$ cat src/rtl/mem_stage_lsu_pkg.sv
// Shared definitions for the MEM-stage load/store unit: funct3 encodings,
// FSM state encoding, byte-strobe constants and access decode helpers.
package mem_stage_lsu_pkg;

    localparam logic [2:0] F3_B  = 3'b000;
    localparam logic [2:0] F3_H  = 3'b001;
    localparam logic [2:0] F3_W  = 3'b010;
    localparam logic [2:0] F3_BU = 3'b100;
    localparam logic [2:0] F3_HU = 3'b101;

    localparam logic [3:0] STRB_NONE    = 4'b0000;
    localparam logic [3:0] STRB_BYTE    = 4'b0001;
    localparam logic [3:0] STRB_HALF_LO = 4'b0011;
    localparam logic [3:0] STRB_HALF_HI = 4'b1100;
    localparam logic [3:0] STRB_WORD    = 4'b1111;

    typedef enum logic [1:0] {
        S_IDLE = 2'd0,
        S_REQ  = 2'd1,
        S_RESP = 2'd2,
        S_DONE = 2'd3
    } lsu_state_e;

    // Exactly one of read/write, a known size, natural alignment, and
    // unsigned sizes only on loads.
    function automatic logic access_legal(input logic rd, input logic wr,
                                          input logic [2:0] f3, input logic [1:0] lo);
        logic ok;
        case (f3)
            F3_B:    ok = 1'b1;
            F3_H:    ok = ~lo[0];
            F3_W:    ok = (lo == 2'b00);
            F3_BU:   ok = rd;
            F3_HU:   ok = rd & ~lo[0];
            default: ok = 1'b0;
        endcase
        return (rd ^ wr) & ok;
    endfunction

    function automatic logic [3:0] store_strobe(input logic [2:0] f3, input logic [1:0] lo);
        case (f3)
            F3_B:    return STRB_BYTE << lo;
            F3_H:    return lo[1] ? STRB_HALF_HI : STRB_HALF_LO;
            default: return STRB_WORD;
        endcase
    endfunction

    function automatic logic [31:0] store_wdata(input logic [2:0] f3, input logic [31:0] d);
        case (f3)
            F3_B:    return {4{d[7:0]}};
            F3_H:    return {2{d[15:0]}};
            default: return d;
        endcase
    endfunction

endpackage

$ cat src/rtl/mem_stage_lsu_if.sv
// Data-memory port between the LSU (master) and the memory (slave).
interface mem_stage_lsu_if;
    // req is held with addr/we/wdata/wstrb stable until the cycle ready=1
    // (accept); load data returns on rvalid, possibly in that same cycle.
    logic        req;
    logic        we;
    logic [31:0] addr;
    logic [31:0] wdata;
    logic [3:0]  wstrb;
    logic        ready;
    logic        rvalid;
    logic [31:0] rdata;

    modport master (output req, we, addr, wdata, wstrb, input ready, rvalid, rdata);
    modport slave  (input req, we, addr, wdata, wstrb, output ready, rvalid, rdata);
endinterface

$ cat src/rtl/mem_stage_lsu_load_align.sv
// Load lane select and sign/zero extension of a returned memory word.
module lsu_load_align
    import mem_stage_lsu_pkg::*;
(
    input  logic [31:0] rdata_i,
    input  logic [1:0]  addr_lo_i,
    input  logic [2:0]  funct3_i,
    output logic [31:0] data_o
);

    logic [31:0] shifted;
    logic [4:0]  sh_amt;

    always_comb begin
        sh_amt  = {addr_lo_i, 3'b000};
        shifted = rdata_i >> sh_amt;
        case (funct3_i)
            F3_B:    data_o = {{24{shifted[7]}}, shifted[7:0]};
            F3_H:    data_o = {{16{shifted[15]}}, shifted[15:0]};
            F3_BU:   data_o = {24'h0, shifted[7:0]};
            F3_HU:   data_o = {16'h0, shifted[15:0]};
            default: data_o = rdata_i;
        endcase
    end

endmodule

$ cat src/rtl/mem_stage_lsu.sv
// MEM-stage load/store unit: drives a ready/rvalid data-memory port and
// stalls the front of the pipeline until the access completes.
module mem_stage_lsu
    import mem_stage_lsu_pkg::*;
(
    input  logic            clk,
    input  logic            rst,
    input  logic            mem_memRead,
    input  logic            mem_memWrite,
    input  logic [31:0]     mem_ALUResult,
    input  logic [31:0]     mem_readData2,
    input  logic [2:0]      mem_funct3,
    mem_stage_lsu_if.master dmem,
    output logic            lsu_stall,
    output logic [31:0]     lsu_loadData,
    output logic            lsu_fault,
    output lsu_state_e      state_o
);

    lsu_state_e  state_q;
    logic [31:0] addr_q;
    logic [31:0] wdata_q;
    logic [3:0]  wstrb_q;
    logic [2:0]  funct3_q;
    logic        we_q;
    logic [31:0] load_q;
    logic [31:0] load_d;
    logic        any_req;
    logic        legal;

    assign any_req = mem_memRead | mem_memWrite;
    assign legal   = access_legal(mem_memRead, mem_memWrite, mem_funct3, mem_ALUResult[1:0]);

    lsu_load_align u_align (
        .rdata_i   (dmem.rdata),
        .addr_lo_i (addr_q[1:0]),
        .funct3_i  (funct3_q),
        .data_o    (load_d)
    );

    always_ff @(posedge clk) begin
        if (!rst) begin
            state_q  <= S_IDLE;
            addr_q   <= '0;
            wdata_q  <= '0;
            wstrb_q  <= STRB_NONE;
            funct3_q <= '0;
            we_q     <= 1'b0;
            load_q   <= '0;
        end else begin
            case (state_q)
                S_IDLE: begin
                    if (legal) begin
                        addr_q   <= mem_ALUResult;
                        wdata_q  <= mem_memWrite ? store_wdata(mem_funct3, mem_readData2) : '0;
                        wstrb_q  <= mem_memWrite ? store_strobe(mem_funct3, mem_ALUResult[1:0])
                                                 : STRB_NONE;
                        funct3_q <= mem_funct3;
                        we_q     <= mem_memWrite;
                        state_q  <= S_REQ;
                    end
                end
                S_REQ: begin
                    // A zero-latency memory may return rvalid with ready.
                    if (dmem.ready) begin
                        if (we_q) begin
                            state_q <= S_DONE;
                        end else if (dmem.rvalid) begin
                            load_q  <= load_d;
                            state_q <= S_DONE;
                        end else begin
                            state_q <= S_RESP;
                        end
                    end
                end
                S_RESP: begin
                    if (dmem.rvalid) begin
                        load_q  <= load_d;
                        state_q <= S_DONE;
                    end
                end
                default: state_q <= S_IDLE;
            endcase
        end
    end

    assign dmem.req   = (state_q == S_REQ);
    assign dmem.we    = (state_q == S_REQ) & we_q;
    assign dmem.addr  = {addr_q[31:2], 2'b00};
    assign dmem.wdata = wdata_q;
    assign dmem.wstrb = (state_q == S_REQ) ? wstrb_q : STRB_NONE;

    // The IDLE term covers the cycle the access is first seen, before REQ.
    assign lsu_stall    = rst & (((state_q == S_IDLE) & legal) |
                                 (state_q == S_REQ) | (state_q == S_RESP));
    assign lsu_fault    = rst & (state_q == S_IDLE) & any_req & ~legal;
    assign lsu_loadData = load_q;
    assign state_o      = state_q;

endmodule

$ cat src/flat_wrapper.sv
// flat-port wrapper written by rule: the top's interface ports become plain ports
module mem_stage_lsu_flat import mem_stage_lsu_pkg::*;
  (clk, rst, mem_memRead, mem_memWrite, mem_ALUResult, mem_readData2, mem_funct3, lsu_stall, lsu_loadData, lsu_fault, state_o, dmem_req, dmem_we, dmem_addr, dmem_wdata, dmem_wstrb, dmem_ready, dmem_rvalid, dmem_rdata);
  mem_stage_lsu_if dmem_i ();
  input  logic clk;
  input  logic rst;
  input  logic mem_memRead;
  input  logic mem_memWrite;
  input  logic [31:0] mem_ALUResult;
  input  logic [31:0] mem_readData2;
  input  logic [2:0] mem_funct3;
  output logic lsu_stall;
  output logic [31:0] lsu_loadData;
  output logic lsu_fault;
  output lsu_state_e state_o;
  output wire logic [$bits(dmem_i.req)-1:0] dmem_req;
  output wire logic [$bits(dmem_i.we)-1:0] dmem_we;
  output wire logic [$bits(dmem_i.addr)-1:0] dmem_addr;
  output wire logic [$bits(dmem_i.wdata)-1:0] dmem_wdata;
  output wire logic [$bits(dmem_i.wstrb)-1:0] dmem_wstrb;
  input wire logic [$bits(dmem_i.ready)-1:0] dmem_ready;
  input wire logic [$bits(dmem_i.rvalid)-1:0] dmem_rvalid;
  input wire logic [$bits(dmem_i.rdata)-1:0] dmem_rdata;
  assign dmem_req = dmem_i.req;
  assign dmem_we = dmem_i.we;
  assign dmem_addr = dmem_i.addr;
  assign dmem_wdata = dmem_i.wdata;
  assign dmem_wstrb = dmem_i.wstrb;
  assign dmem_i.ready = dmem_ready;
  assign dmem_i.rvalid = dmem_rvalid;
  assign dmem_i.rdata = dmem_rdata;
  mem_stage_lsu u_core (.clk(clk), .rst(rst), .mem_memRead(mem_memRead), .mem_memWrite(mem_memWrite), .mem_ALUResult(mem_ALUResult), .mem_readData2(mem_readData2), .mem_funct3(mem_funct3), .dmem(dmem_i), .lsu_stall(lsu_stall), .lsu_loadData(lsu_loadData), .lsu_fault(lsu_fault), .state_o(state_o));
endmodule
$ cat config.mk
export PLATFORM = asap7
export DESIGN_NAME = mem_stage_lsu_flat
export DESIGN_NICKNAME = d
export VERILOG_FILES = /design/src/rtl/mem_stage_lsu_pkg.sv /design/src/rtl/mem_stage_lsu_if.sv /design/src/rtl/mem_stage_lsu_load_align.sv /design/src/rtl/mem_stage_lsu.sv /design/src/flat_wrapper.sv
export SDC_FILE = /design/constraint.sdc
export NUM_CORES = 1
export LEC_CHECK = 0
export BUFFER_PORTS_ARGS = -buffer_cell BUFx2_ASAP7_75t_R
export CAP_MARGIN = 20
export CORE_UTILIZATION = 45
export CORNER = BC
export DETAILED_ROUTE_END_ITERATION = 16
export PLACE_DENSITY = 0.83
export SYNTH_ARGS = -nofsm -noshare
export SYNTH_HDL_FRONTEND = slang
export SYNTH_HIERARCHICAL = 1
export SYNTH_MINIMUM_KEEP_SIZE = 0
export SYNTH_SLANG_ARGS = --single-unit
$ cat constraint.sdc
# times in ps, capacitances in fF
create_clock -name clk -period 510 [get_ports clk]
set_input_delay 102 -clock clk [delete_from_list [all_inputs] [get_ports clk]]
set_output_delay 102 -clock clk [all_outputs]
set_load 5 [all_outputs]
==> impl_metrics.env, run 1 <==
export IMPL_status="finished clean"
export IMPL_cts_buffers=9
export IMPL_start_util_pct=46.1
export IMPL_grt_use_m4_pct=3.84
export IMPL_cp_max_fo=47
export IMPL_gp_congestion=0.557
export IMPL_powerDensity_nw_per_um2=7440
export IMPL_worst_pin_slew_ps=202
export IMPL_clk_latency_ps=51
export IMPL_die_w_um=16.6
export IMPL_slowest_stage="OA211x2"
export IMPL_cpLargestDelayFamily="buffers and inverters"
export IMPL_yosysTopAreaCell="DFFHQNx1"
export IMPL_cts_sinks=106
export IMPL_cts_tree="done"
export IMPL_ys_ff_latch=106
export IMPL_dr_pass1_iters=4
export IMPL_routedWlPerCell_um=2.22
export IMPL_grt_overflow_total=0
export IMPL_path_cells="BUFx2, BUFx3, OA211x2, BUFx2"
export IMPL_ys_types=35
export IMPL_critPathKind="input pin to primary output"
export IMPL_fmax_mhz=2690
export IMPL_hold_path_depth=1
export IMPL_min_from="u_core/addr_q[18]"
export IMPL_fp_row_count=53
export IMPL_use_m3_pct=17.1
export IMPL_hold_path_class="flop to flop"
export IMPL_final_common_cell="BUFx2"
export IMPL_worst_slack_ps=138
export IMPL_syn_area_per_cell_um2=0.127
export IMPL_htree_levels=3
export IMPL_die_area_um2=276
export IMPL_syn_inst=755
export IMPL_m2_usage_pct=21.2
export IMPL_crit_path_end_kind="primary output"
export IMPL_hold_viol=0
export IMPL_fp_dieH_um=16.6
export IMPL_synth_ff_type="DFFHQNx1"
export IMPL_layoutNonFillerInstCount=992
export IMPL_layout_common_cells="209 x BUFx2, 147 x INVx1, 106 x DFFHQNx1"
export IMPL_fin_crit_ps=372
export IMPL_top_usage_layer="M2"
export IMPL_regToRegEndpoint="u_core/lsu_loadData[21]"
export IMPL_via_per_inst=7.47
export IMPL_ctsRootBufferMaster="BUFx4"
export IMPL_drt_iter0_markers=263
export IMPL_seq_area_frac_synth_pct=32.2
export IMPL_grt_pass1_wl_mm=3.38
export IMPL_syn_cell_area_um2=96.1
export IMPL_fin_area_um2=109
export IMPL_placedCellCount=976
export IMPL_cts_setup_buffers=0
export IMPL_drv_cap=0
export IMPL_path_buf_inv=3
export IMPL_max_stage_delay_ps=46
export IMPL_slew_headroom_pct=37.0
export IMPL_synth_top_area_share_pct=32.2
export IMPL_coreArea_um2=209
export IMPL_hold_end="u_core/addr_q[18]"
export IMPL_port_buffer_count=208
export IMPL_wl_m4_um=268
export IMPL_ant_nets=0
export IMPL_grtUsageTotal_pct=9.35
export IMPL_grt_pass1_vias=6832
export IMPL_cp_required_ps=408
export IMPL_leakagePower_uw=0.0638
export IMPL_num_nets_final=986
export IMPL_async_reset_ff_share_pct=0
export IMPL_wirelength_mm=2.20
export IMPL_cts_hold_buffers=0
export IMPL_area_growth_pct=13.3
export IMPL_crit_top_cell="BUFx2"
export IMPL_critPathArrivalTime_ps=270
export IMPL_ir_drop_mv=1.90
export IMPL_r2r_slack_ps=223
export IMPL_ioPinCount=211
export IMPL_setup_tns_ps=0
export IMPL_grt_max_degree=64
export IMPL_whs_ps=41.3
export IMPL_drive_gt1_share_pct=50.9
export IMPL_drt_m2_wl_um=825
export IMPL_dp_final_hpwl_mm=1.66
export IMPL_clk_pin_slew_worst_paths_ps=24
export IMPL_setup_viol_count_final=0
export IMPL_reg2reg_depth=6
export IMPL_dr_total_vias=7415
export IMPL_r2r_start="u_core/funct3_q[1]"
export IMPL_slew_violations=0
export IMPL_dp_slack_ps=144
export IMPL_cts_path_max_buffers=2
export IMPL_start_kind="input pin"
export IMPL_synthTopCellsByArea="DFFHQNx1 32%, OA211x2 10%, AO211x2 8.5%"
export IMPL_drc=0
export IMPL_wl_m3_um=977
export IMPL_insertedDiodeCount=0
export IMPL_place_area_um2=107
export IMPL_post_cts_resized=0
export IMPL_skew_ps=4.25
export IMPL_ys_warn_count=34
export IMPL_rsz0062_at_grt="no"
export IMPL_period_share_pct=73.0
-- cells in the mapped netlist (3+ instances only) --
cell      number
AO22x1        15
AO211x2       35
AO32x1        20
BUFx3          3
AOI211x1      33
BUFx6f         9
NOR2x1         3
AO21x1        61
BUFx4f         3
OR3x1          3
INVx2          3
AND3x1        16
DFFHQNx1     106
BUFx2         87
AND2x2        54
INVx1        147
AO221x2       17
AO31x2         7
OA211x2       84
AO221x1       15
OR2x2          3
OA21x2        11
NAND2x1        3
AND4x1         5
-- area by class of cell --
cell class              instances  area (um2)
inverters                     150        6.60
tie cells                       2      0.0875
clock buffers                  11        1.22
well taps                     106        3.09
fillers                      1097        99.7
multi-input cells             396        50.3
repair buffers                216        15.9
clock inverters                 5       0.744
flip-flops and latches        106        30.9
-- worst reg2reg max path, delay by kind of cell (launching register included) --
family | cells | stage delay [ps]
AND/OR/NAND/NOR | 2 | 118
flip-flops | 1 | 37
buffers and inverters | 1 | 57
AO/OA/AOI/OAI | 3 | 76
-- routing by layer --
layer | part of all wire, % | vias to the layer above
M1 | - | 2886
M2 | 37 | 3810
M3 | 44 | 586
M4 | 12 | 133
M5 | 5.9 | 0
M6 | 0 | 0
M7 | 0 | -
-- sequential cells by signal, indices dropped and copies added (netlist names) --
register,flops
u_core/addr_q,32
u_core/wstrb_q,4
u_core/lsu_loadData,32
u_core/funct3_q,3
u_core/state_o,2
u_core/dmem.wdata,32
u_core/we_q,1
-- power breakdown --
part           internal, uW  switching (uW)  leakage [uW]
logic                   118             148        0.0450
clock network          67.3             117       0.00139
registers               349            11.3        0.0174
total                   534             276        0.0638
-- stage by stage --
stage	utilization [%]	power (uW)
2_1_floorplan	-	597
3_3_place_gp	51.2	636
6_report	52.2	810
4_1_cts	52.2	812
5_1_grt	52.2	833
3_5_place_dp	51.3	638
-- cells by family after synthesis --
| family | Yosys count | share of synthesized area (%) |
|---|---|---|
| buffers and inverters | 252 | 15.5 |
| DFF | 106 | 32.2 |
| xor gates and xnor gates | 1 | 0.182 |
| AOI/OAI and AO/OA | 303 | 43.5 |
| other | 1 | 0.0455 |
| and+or+nand+nor | 92 | 8.64 |
-- worst max path at each step --
stage,start,end,cells after the start
3_5_place_dp,rst,lsu_stall,4
2_1_floorplan,mem_ALUResult[0],lsu_fault,5
5_1_grt,rst,lsu_stall,4
3_3_place_gp,rst,lsu_stall,4
6_report,rst,lsu_stall,4
4_1_cts,rst,lsu_stall,4
No activity file was read; power rests on OpenSTA's default activity.
==> run 2: changes to the inputs <==
--- a/config.mk
+++ b/config.mk
@@ -5,12 +5,13 @@
 export SDC_FILE = /design/constraint.sdc
 export NUM_CORES = 1
 export LEC_CHECK = 0
+export ABC_AREA = 1
 export BUFFER_PORTS_ARGS = -buffer_cell BUFx2_ASAP7_75t_R
 export CAP_MARGIN = 20
 export CORE_UTILIZATION = 45
 export CORNER = BC
 export DETAILED_ROUTE_END_ITERATION = 16
-export PLACE_DENSITY = 0.83
+export PLACE_DENSITY = 0.84
 export SYNTH_ARGS = -nofsm -noshare
 export SYNTH_HDL_FRONTEND = slang
 export SYNTH_HIERARCHICAL = 1
==> constraint.sdc (replaced) <==
# times in ps, capacitances in fF
create_clock -name clk -period 340 [get_ports clk]
set_input_delay 68 -clock clk [delete_from_list [all_inputs] [get_ports clk]]
set_output_delay 68 -clock clk [all_outputs]
set_load 5 [all_outputs]
==> run 2 against run 1 <==
Compared with the run above:
- critical path depth increased by 5
- clock power increased by 89%
- count of clock-buffer cells in the layout increased by 3
- die area increased by 17%
- global-route usage decreased by 0.49 points
- via count increased by 8.0%
- total power increased by 80%
- worst setup slack got worse by 90 ps
- core utilization decreased by 1.1 points
- sequential power increased by 53%
- first-iteration DRC count decreased by 34%
- hold slack got worse by 8.5 ps
- largest cell class unchanged
- highest routed layer unchanged
==> impl_metrics.env, run 2 <==
export IMPL_period_share_pct=86.0
export IMPL_setup_tns_ps=0
export IMPL_synth_top_area_share_pct=27.0
export IMPL_ir_drop_mv=4.22
export IMPL_grt_max_degree=48
export IMPL_slowest_stage="BUFx2"
export IMPL_slew_violations=0
export IMPL_syn_area_per_cell_um2=0.124
export IMPL_drive_gt1_share_pct=30.9
export IMPL_ys_types=33
export IMPL_grtUsageTotal_pct=8.86
export IMPL_setup_viol_count_final=0
export IMPL_fin_util_pct=51.1
export IMPL_die_w_um=17.9
export IMPL_leakagePower_uw=0.0781
export IMPL_critPathArrivalTime_ps=224
export IMPL_syn_cell_area_um2=114
export IMPL_final_common_cell="BUFx2"
export IMPL_clk_latency_ps=51
export IMPL_start_util_pct=46.0
export IMPL_yosysTopAreaCell="DFFHQNx1"
export IMPL_grt_pass1_vias=7428
export IMPL_path_buf_inv=3
export IMPL_max_stage_delay_ps=30
export IMPL_critPathKind="input pin to primary output"
export IMPL_area_growth_pct=11.2
export IMPL_fp_dieH_um=17.9
export IMPL_drt_iter0_markers=174
export IMPL_num_fill_cells=1244
export IMPL_worst_pin_slew_ps=177
export IMPL_status="finished clean"
export IMPL_cts_buffers=9
export IMPL_cts_hold_buffers=0
export IMPL_rsz0062_at_grt="no"
export IMPL_drc=0
export IMPL_cpLargestDelayFamily="buffers and inverters"
export IMPL_layout_common_cells="208 x BUFx2, 154 x AOI21x1, 137 x INVx1"
export IMPL_crit_path_end_kind="primary output"
export IMPL_cp_required_ps=272
export IMPL_cts_sinks=106
export IMPL_slew_headroom_pct=44.7
export IMPL_grt_pass1_wl_mm=3.72
export IMPL_clk_pin_slew_worst_paths_ps=25
export IMPL_routedWlPerCell_um=2.02
export IMPL_syn_inst=919
export IMPL_port_buffer_count=208
export IMPL_ys_warn_count=34
export IMPL_cts_tree="done"
export IMPL_fin_crit_ps=292
export IMPL_dp_final_hpwl_mm=1.81
export IMPL_hold_path_class="input pin to flop"
export IMPL_cts_path_max_buffers=2
export IMPL_via_per_inst=6.82
export IMPL_ant_nets=0
export IMPL_die_area_um2=322
export IMPL_synthTopCellsByCount="154 x AOI21x1, 139 x INVx1, 135 x OAI21x1, 106 x DFFHQNx1"
export IMPL_path_cells="BUFx2, INVx1, NOR2x1, NAND2x1, AOI21x1, OAI21x1, NAND2x1, AND3x1, BUFx2"
export IMPL_skew_ps=3.79
export IMPL_ioPinCount=211
export IMPL_synth_most_common_cell="AOI21x1"
export IMPL_drv_cap=0
export IMPL_seq_area_frac_synth_pct=27.0
export IMPL_dr_pass1_iters=4
export IMPL_synth_ff_type="DFFHQNx1"
export IMPL_ys_ff_latch=106
export IMPL_ctsRootBufferMaster="BUFx4"
export IMPL_start_kind="input pin"
export IMPL_grt_overflow_total=0
export IMPL_post_cts_resized=0
export IMPL_num_nets_final=1157
export IMPL_insertedDiodeCount=0
export IMPL_synthTopCellsByArea="DFFHQNx1 27%, AOI21x1 16%, OAI21x1 14%"
export IMPL_dr_total_vias=8005
export IMPL_gp_congestion=0.546
export IMPL_coreArea_um2=249
export IMPL_cp_max_fo=15
export IMPL_powerDensity_nw_per_um2=11400
export IMPL_hold_viol=0
export IMPL_htree_levels=3
export IMPL_fp_row_count=58
export IMPL_wirelength_mm=2.37
export IMPL_async_reset_ff_share_pct=0
export IMPL_cts_setup_buffers=0
export IMPL_fmax_mhz=3420
## run 2: cells by family after synthesis
logic type,count (synthesis),synth area share (%)
AO/OA/AOI/OAI,326,32.8
buffers and inverters,255,15.0
AND/OR/NAND/NOR,229,24.8
flip-flops,106,27.0
XOR/XNOR,2,0.281
other,1,0.0383
## run 2: layer usage
metal	global-route usage [%]	wire length [um]	vias up
M1	-	-	3199
M2	20.3	916	4240
M3	17.0	1120	455
M4	3.54	240	111
M5	2.58	97	0
M6	0	0	0
M7	0	0	-
## run 2: worst register-to-register path, delay by kind of cell (launching register included)
| family | cells | stage delay [ps] |
|---|---|---|
| buf+inv | 3 | 98 |
| flops | 1 | 37 |
| simple gates | 3 | 69 |
| compound gates | 3 | 47 |
## run 2: final cells by class
class / instances / area, um2 / area share, %
multi-input cells: 557 / 66.2 / 52.1
flip-flops and latches: 106 / 30.9 / 24.3
repair buffers: 233 / 17.6 / 13.8
inverters: 143 / 6.52 / 5.13
well taps: 116 / 3.38 / 2.66
clock buffers: 14 / 2.17 / 1.71
clock inverters: 2 / 0.233 / 0.184
tie cells: 2 / 0.0875 / 0.0688
## run 2: worst paths after layout
path                          start  slack, ps  depth (start not counted)                       to
max                   mem_funct3[1]         48                          9                lsu_stall
min               mem_ALUResult[21]         33                          3        u_core/addr_q[21]
max reg2reg        u_core/addr_q[0]         79                          9  u_core/lsu_loadData[22]
min reg2reg  u_core/lsu_loadData[4]         37                          1   u_core/lsu_loadData[4]
## run 2: through the flow
step | total power [uW] | setup slack (ps) | area [um2] | hold slack (ps) | std cells
2_1_floorplan | 1050 | 60.0 | 114 | 35.1 | 920
3_3_place_gp | 1120 | 47.7 | 125 | 36.0 | 1157
3_5_place_dp | 1130 | 46.2 | 125 | 36.3 | 1157
4_1_cts | 1460 | 46.3 | 127 | 30.5 | 1173
5_1_grt | 1500 | 37.5 | 127 | 28.8 | 1173
6_report | 1450 | 47.7 | 127 | 32.9 | 1173
## run 2: where the power goes
| group | switching (uW) | total [uW] | internal [uW] |
|---|---|---|---|
| logic | 383 | 555 | 172 |
| clock network | 173 | 348 | 175 |
| registers | 22.9 | 551 | 528 |
| total | 579 | 1450 | 875 |
==> run 3: changes to the inputs <==
--- a/config.mk
+++ b/config.mk
@@ -8,6 +8,7 @@
 export ABC_AREA = 1
 export BUFFER_PORTS_ARGS = -buffer_cell BUFx2_ASAP7_75t_R
 export CAP_MARGIN = 20
+export CORE_ASPECT_RATIO = 0.6
 export CORE_UTILIZATION = 45
 export CORNER = BC
 export DETAILED_ROUTE_END_ITERATION = 16
==> run 3 against run 2 <==
Compared with the run above:
- critical path depth down 5
- largest cell class unchanged
- first-iteration DRC count down 13%
- non-clock buffer count up 3
- critical endpoint unchanged
- sequential share of layout area grew 0.15 points
- clock skew up 1.7 ps
- flip-flop and latch count is the same
- register-to-register slack gained 3 ps
- worst setup slack got worse by 7.3 ps
- hold slack got worse by 2.9 ps
- maximum frequency down 2.4%
- total power down 5.3%
==> impl_metrics.env, run 3 (synthesized netlist as in run 2, its figures left out) <==
export IMPL_via_per_inst=7.14
export IMPL_worst_pin_slew_ps=163
export IMPL_dp_final_hpwl_mm=1.97
export IMPL_area_growth_pct=10.5
export IMPL_rsz0062_at_grt="no"
export IMPL_wl_m3_mm=1.07
export IMPL_layout_common_cells="209 x BUFx2, 154 x AOI21x1, 137 x INVx1"
export IMPL_grt_pass1_wl_mm=3.88
export IMPL_grt_pass1_vias=7606
export IMPL_status="finished clean"
export IMPL_coreArea_um2=249
export IMPL_fp_row_count=45
export IMPL_setup_tns_ps=0
export IMPL_hold_path_class="input pin to flop"
export IMPL_drc=0
export IMPL_insertedDiodeCount=0
export IMPL_p_total_uw=1380
export IMPL_r2r_slack_ps=82
export IMPL_dr_total_vias=8216
export IMPL_period_share_pct=88.1
export IMPL_fmax_mhz=3340
export IMPL_cts_tree="done"
export IMPL_powerDensity_nw_per_um2=10900
export IMPL_slew_violations=0
export IMPL_die_w_um=22.6
export IMPL_place_area_um2=124
export IMPL_min_from="mem_ALUResult[30]"
export IMPL_ioPinCount=211
export IMPL_m2_usage_pct=22.7
export IMPL_routedWlPerCell_um=2.19
export IMPL_cts_buffers=9
export IMPL_cts_path_max_buffers=2
export IMPL_fin_crit_ps=300
export IMPL_grt_use_m4_pct=5.18
export IMPL_dr_pass1_iters=4
export IMPL_slew_headroom_pct=49.1
export IMPL_drt_iter0_markers=151
export IMPL_port_buffer_count=208
export IMPL_setup_viol_count_final=0
export IMPL_grt_max_degree=42
export IMPL_start_kind="flop"
export IMPL_use_m3_pct=15.9
export IMPL_grt_overflow_total=0
export IMPL_ant_nets=0
export IMPL_wirelength_mm=2.52
export IMPL_reg2reg_depth=9
export IMPL_die_area_um2=324
export IMPL_wl_m4_um=308
export IMPL_grtUsageTotal_pct=9.45
export IMPL_post_cts_resized=0
export IMPL_critPathKind="flop to primary output"
export IMPL_clk_latency_ps=54
export IMPL_ctsRootBufferMaster="BUFx4"
export IMPL_gp_congestion=0.561
export IMPL_cts_setup_buffers=0
export IMPL_leakagePower_uw=0.0777
export IMPL_cp_max_fo=26
export IMPL_fin_area_um2=126
export IMPL_start_util_pct=45.9
export IMPL_clk_pin_slew_worst_paths_ps=26
export IMPL_top_usage_layer="M2"
export IMPL_htree_levels=3
export IMPL_r2r_start="u_core/addr_q[1]"
export IMPL_hold_path_depth=3
export IMPL_regToRegEndpoint="u_core/lsu_loadData[22]"
export IMPL_cts_hold_buffers=0
export IMPL_skew_ps=5.46
export IMPL_num_nets_final=1160
export IMPL_drv_cap=0
export IMPL_drive_gt1_share_pct=31.1
export IMPL_drt_m2_wl_mm=1.01
export IMPL_fin_util_pct=50.7
export IMPL_ir_drop_mv=3.97
export IMPL_crit_path_end_kind="primary output"
export IMPL_cts_sinks=106
export IMPL_critPathArrivalTime_ps=232
export IMPL_fp_dieH_um=14.3
export IMPL_hold_end="u_core/addr_q[30]"
export IMPL_hold_viol=0
export IMPL_final_common_cell="BUFx2"
export IMPL_cp_required_ps=272
==> run 3: changes by cell type in the layout (fill, tap and decap cells not counted), sizes merged <==
cell	previous run	this run
INV	145	147
CKINVDC	0	2
BUF	247	246
==> run 3: per-layer routing <==
layer,part of all wire [%],vias up
M1,-,3207
M2,40,4378
M3,43,498
M4,12,133
M5,5.0,0
M6,0,0
M7,0,-
==> run 3: final cells by class <==
class | count | area [um2]
clock inverter | 6 | 1.02
timing repair buffer | 236 | 18.0
tap | 90 | 2.62
clock buffer | 10 | 0.991
multi-input combinational | 557 | 66.2
inverter | 143 | 6.52
tie | 2 | 0.0875
sequential | 106 | 30.9
fill | 1263 | 123
==> run 3: worst max-delay path by stage <==
stage / from / endpoint / slack, ps / cells past startpoint
CTS: u_core/state_o[1] / lsu_stall / 43 / 4
global route: u_core/state_o[1] / lsu_stall / 30 / 4
detailed placement: mem_funct3[1] / lsu_fault / 49 / 7
finish: u_core/state_o[1] / lsu_stall / 40 / 4
global placement: mem_funct3[1] / lsu_stall / 49 / 9
floorplan: mem_funct3[0] / lsu_fault / 60 / 8
==> run 3: critical path, cell delays in order, from the launching register on <==
cell and delay (ps):
DFFHQNx1 64, AND2x4 45, NAND2x1 20, AND3x1 20
BUFx2 20
==> run 3: stage by stage <==
step,hold WS (ps),worst slack [ps],instances
2_1_floorplan,35.1,60.0,920
3_3_place_gp,36.0,49.3,1134
3_5_place_dp,36.3,48.6,1134
4_1_cts,27.4,42.6,1150
5_1_grt,25.6,29.7,1150
6_report,30.0,40.3,1150
==> run 3: power breakdown <==
part	internal (uW)	total (uW)	switching (uW)
Clock	82.5	264	181
Combinational	175	561	386
Sequential	528	551	22.8
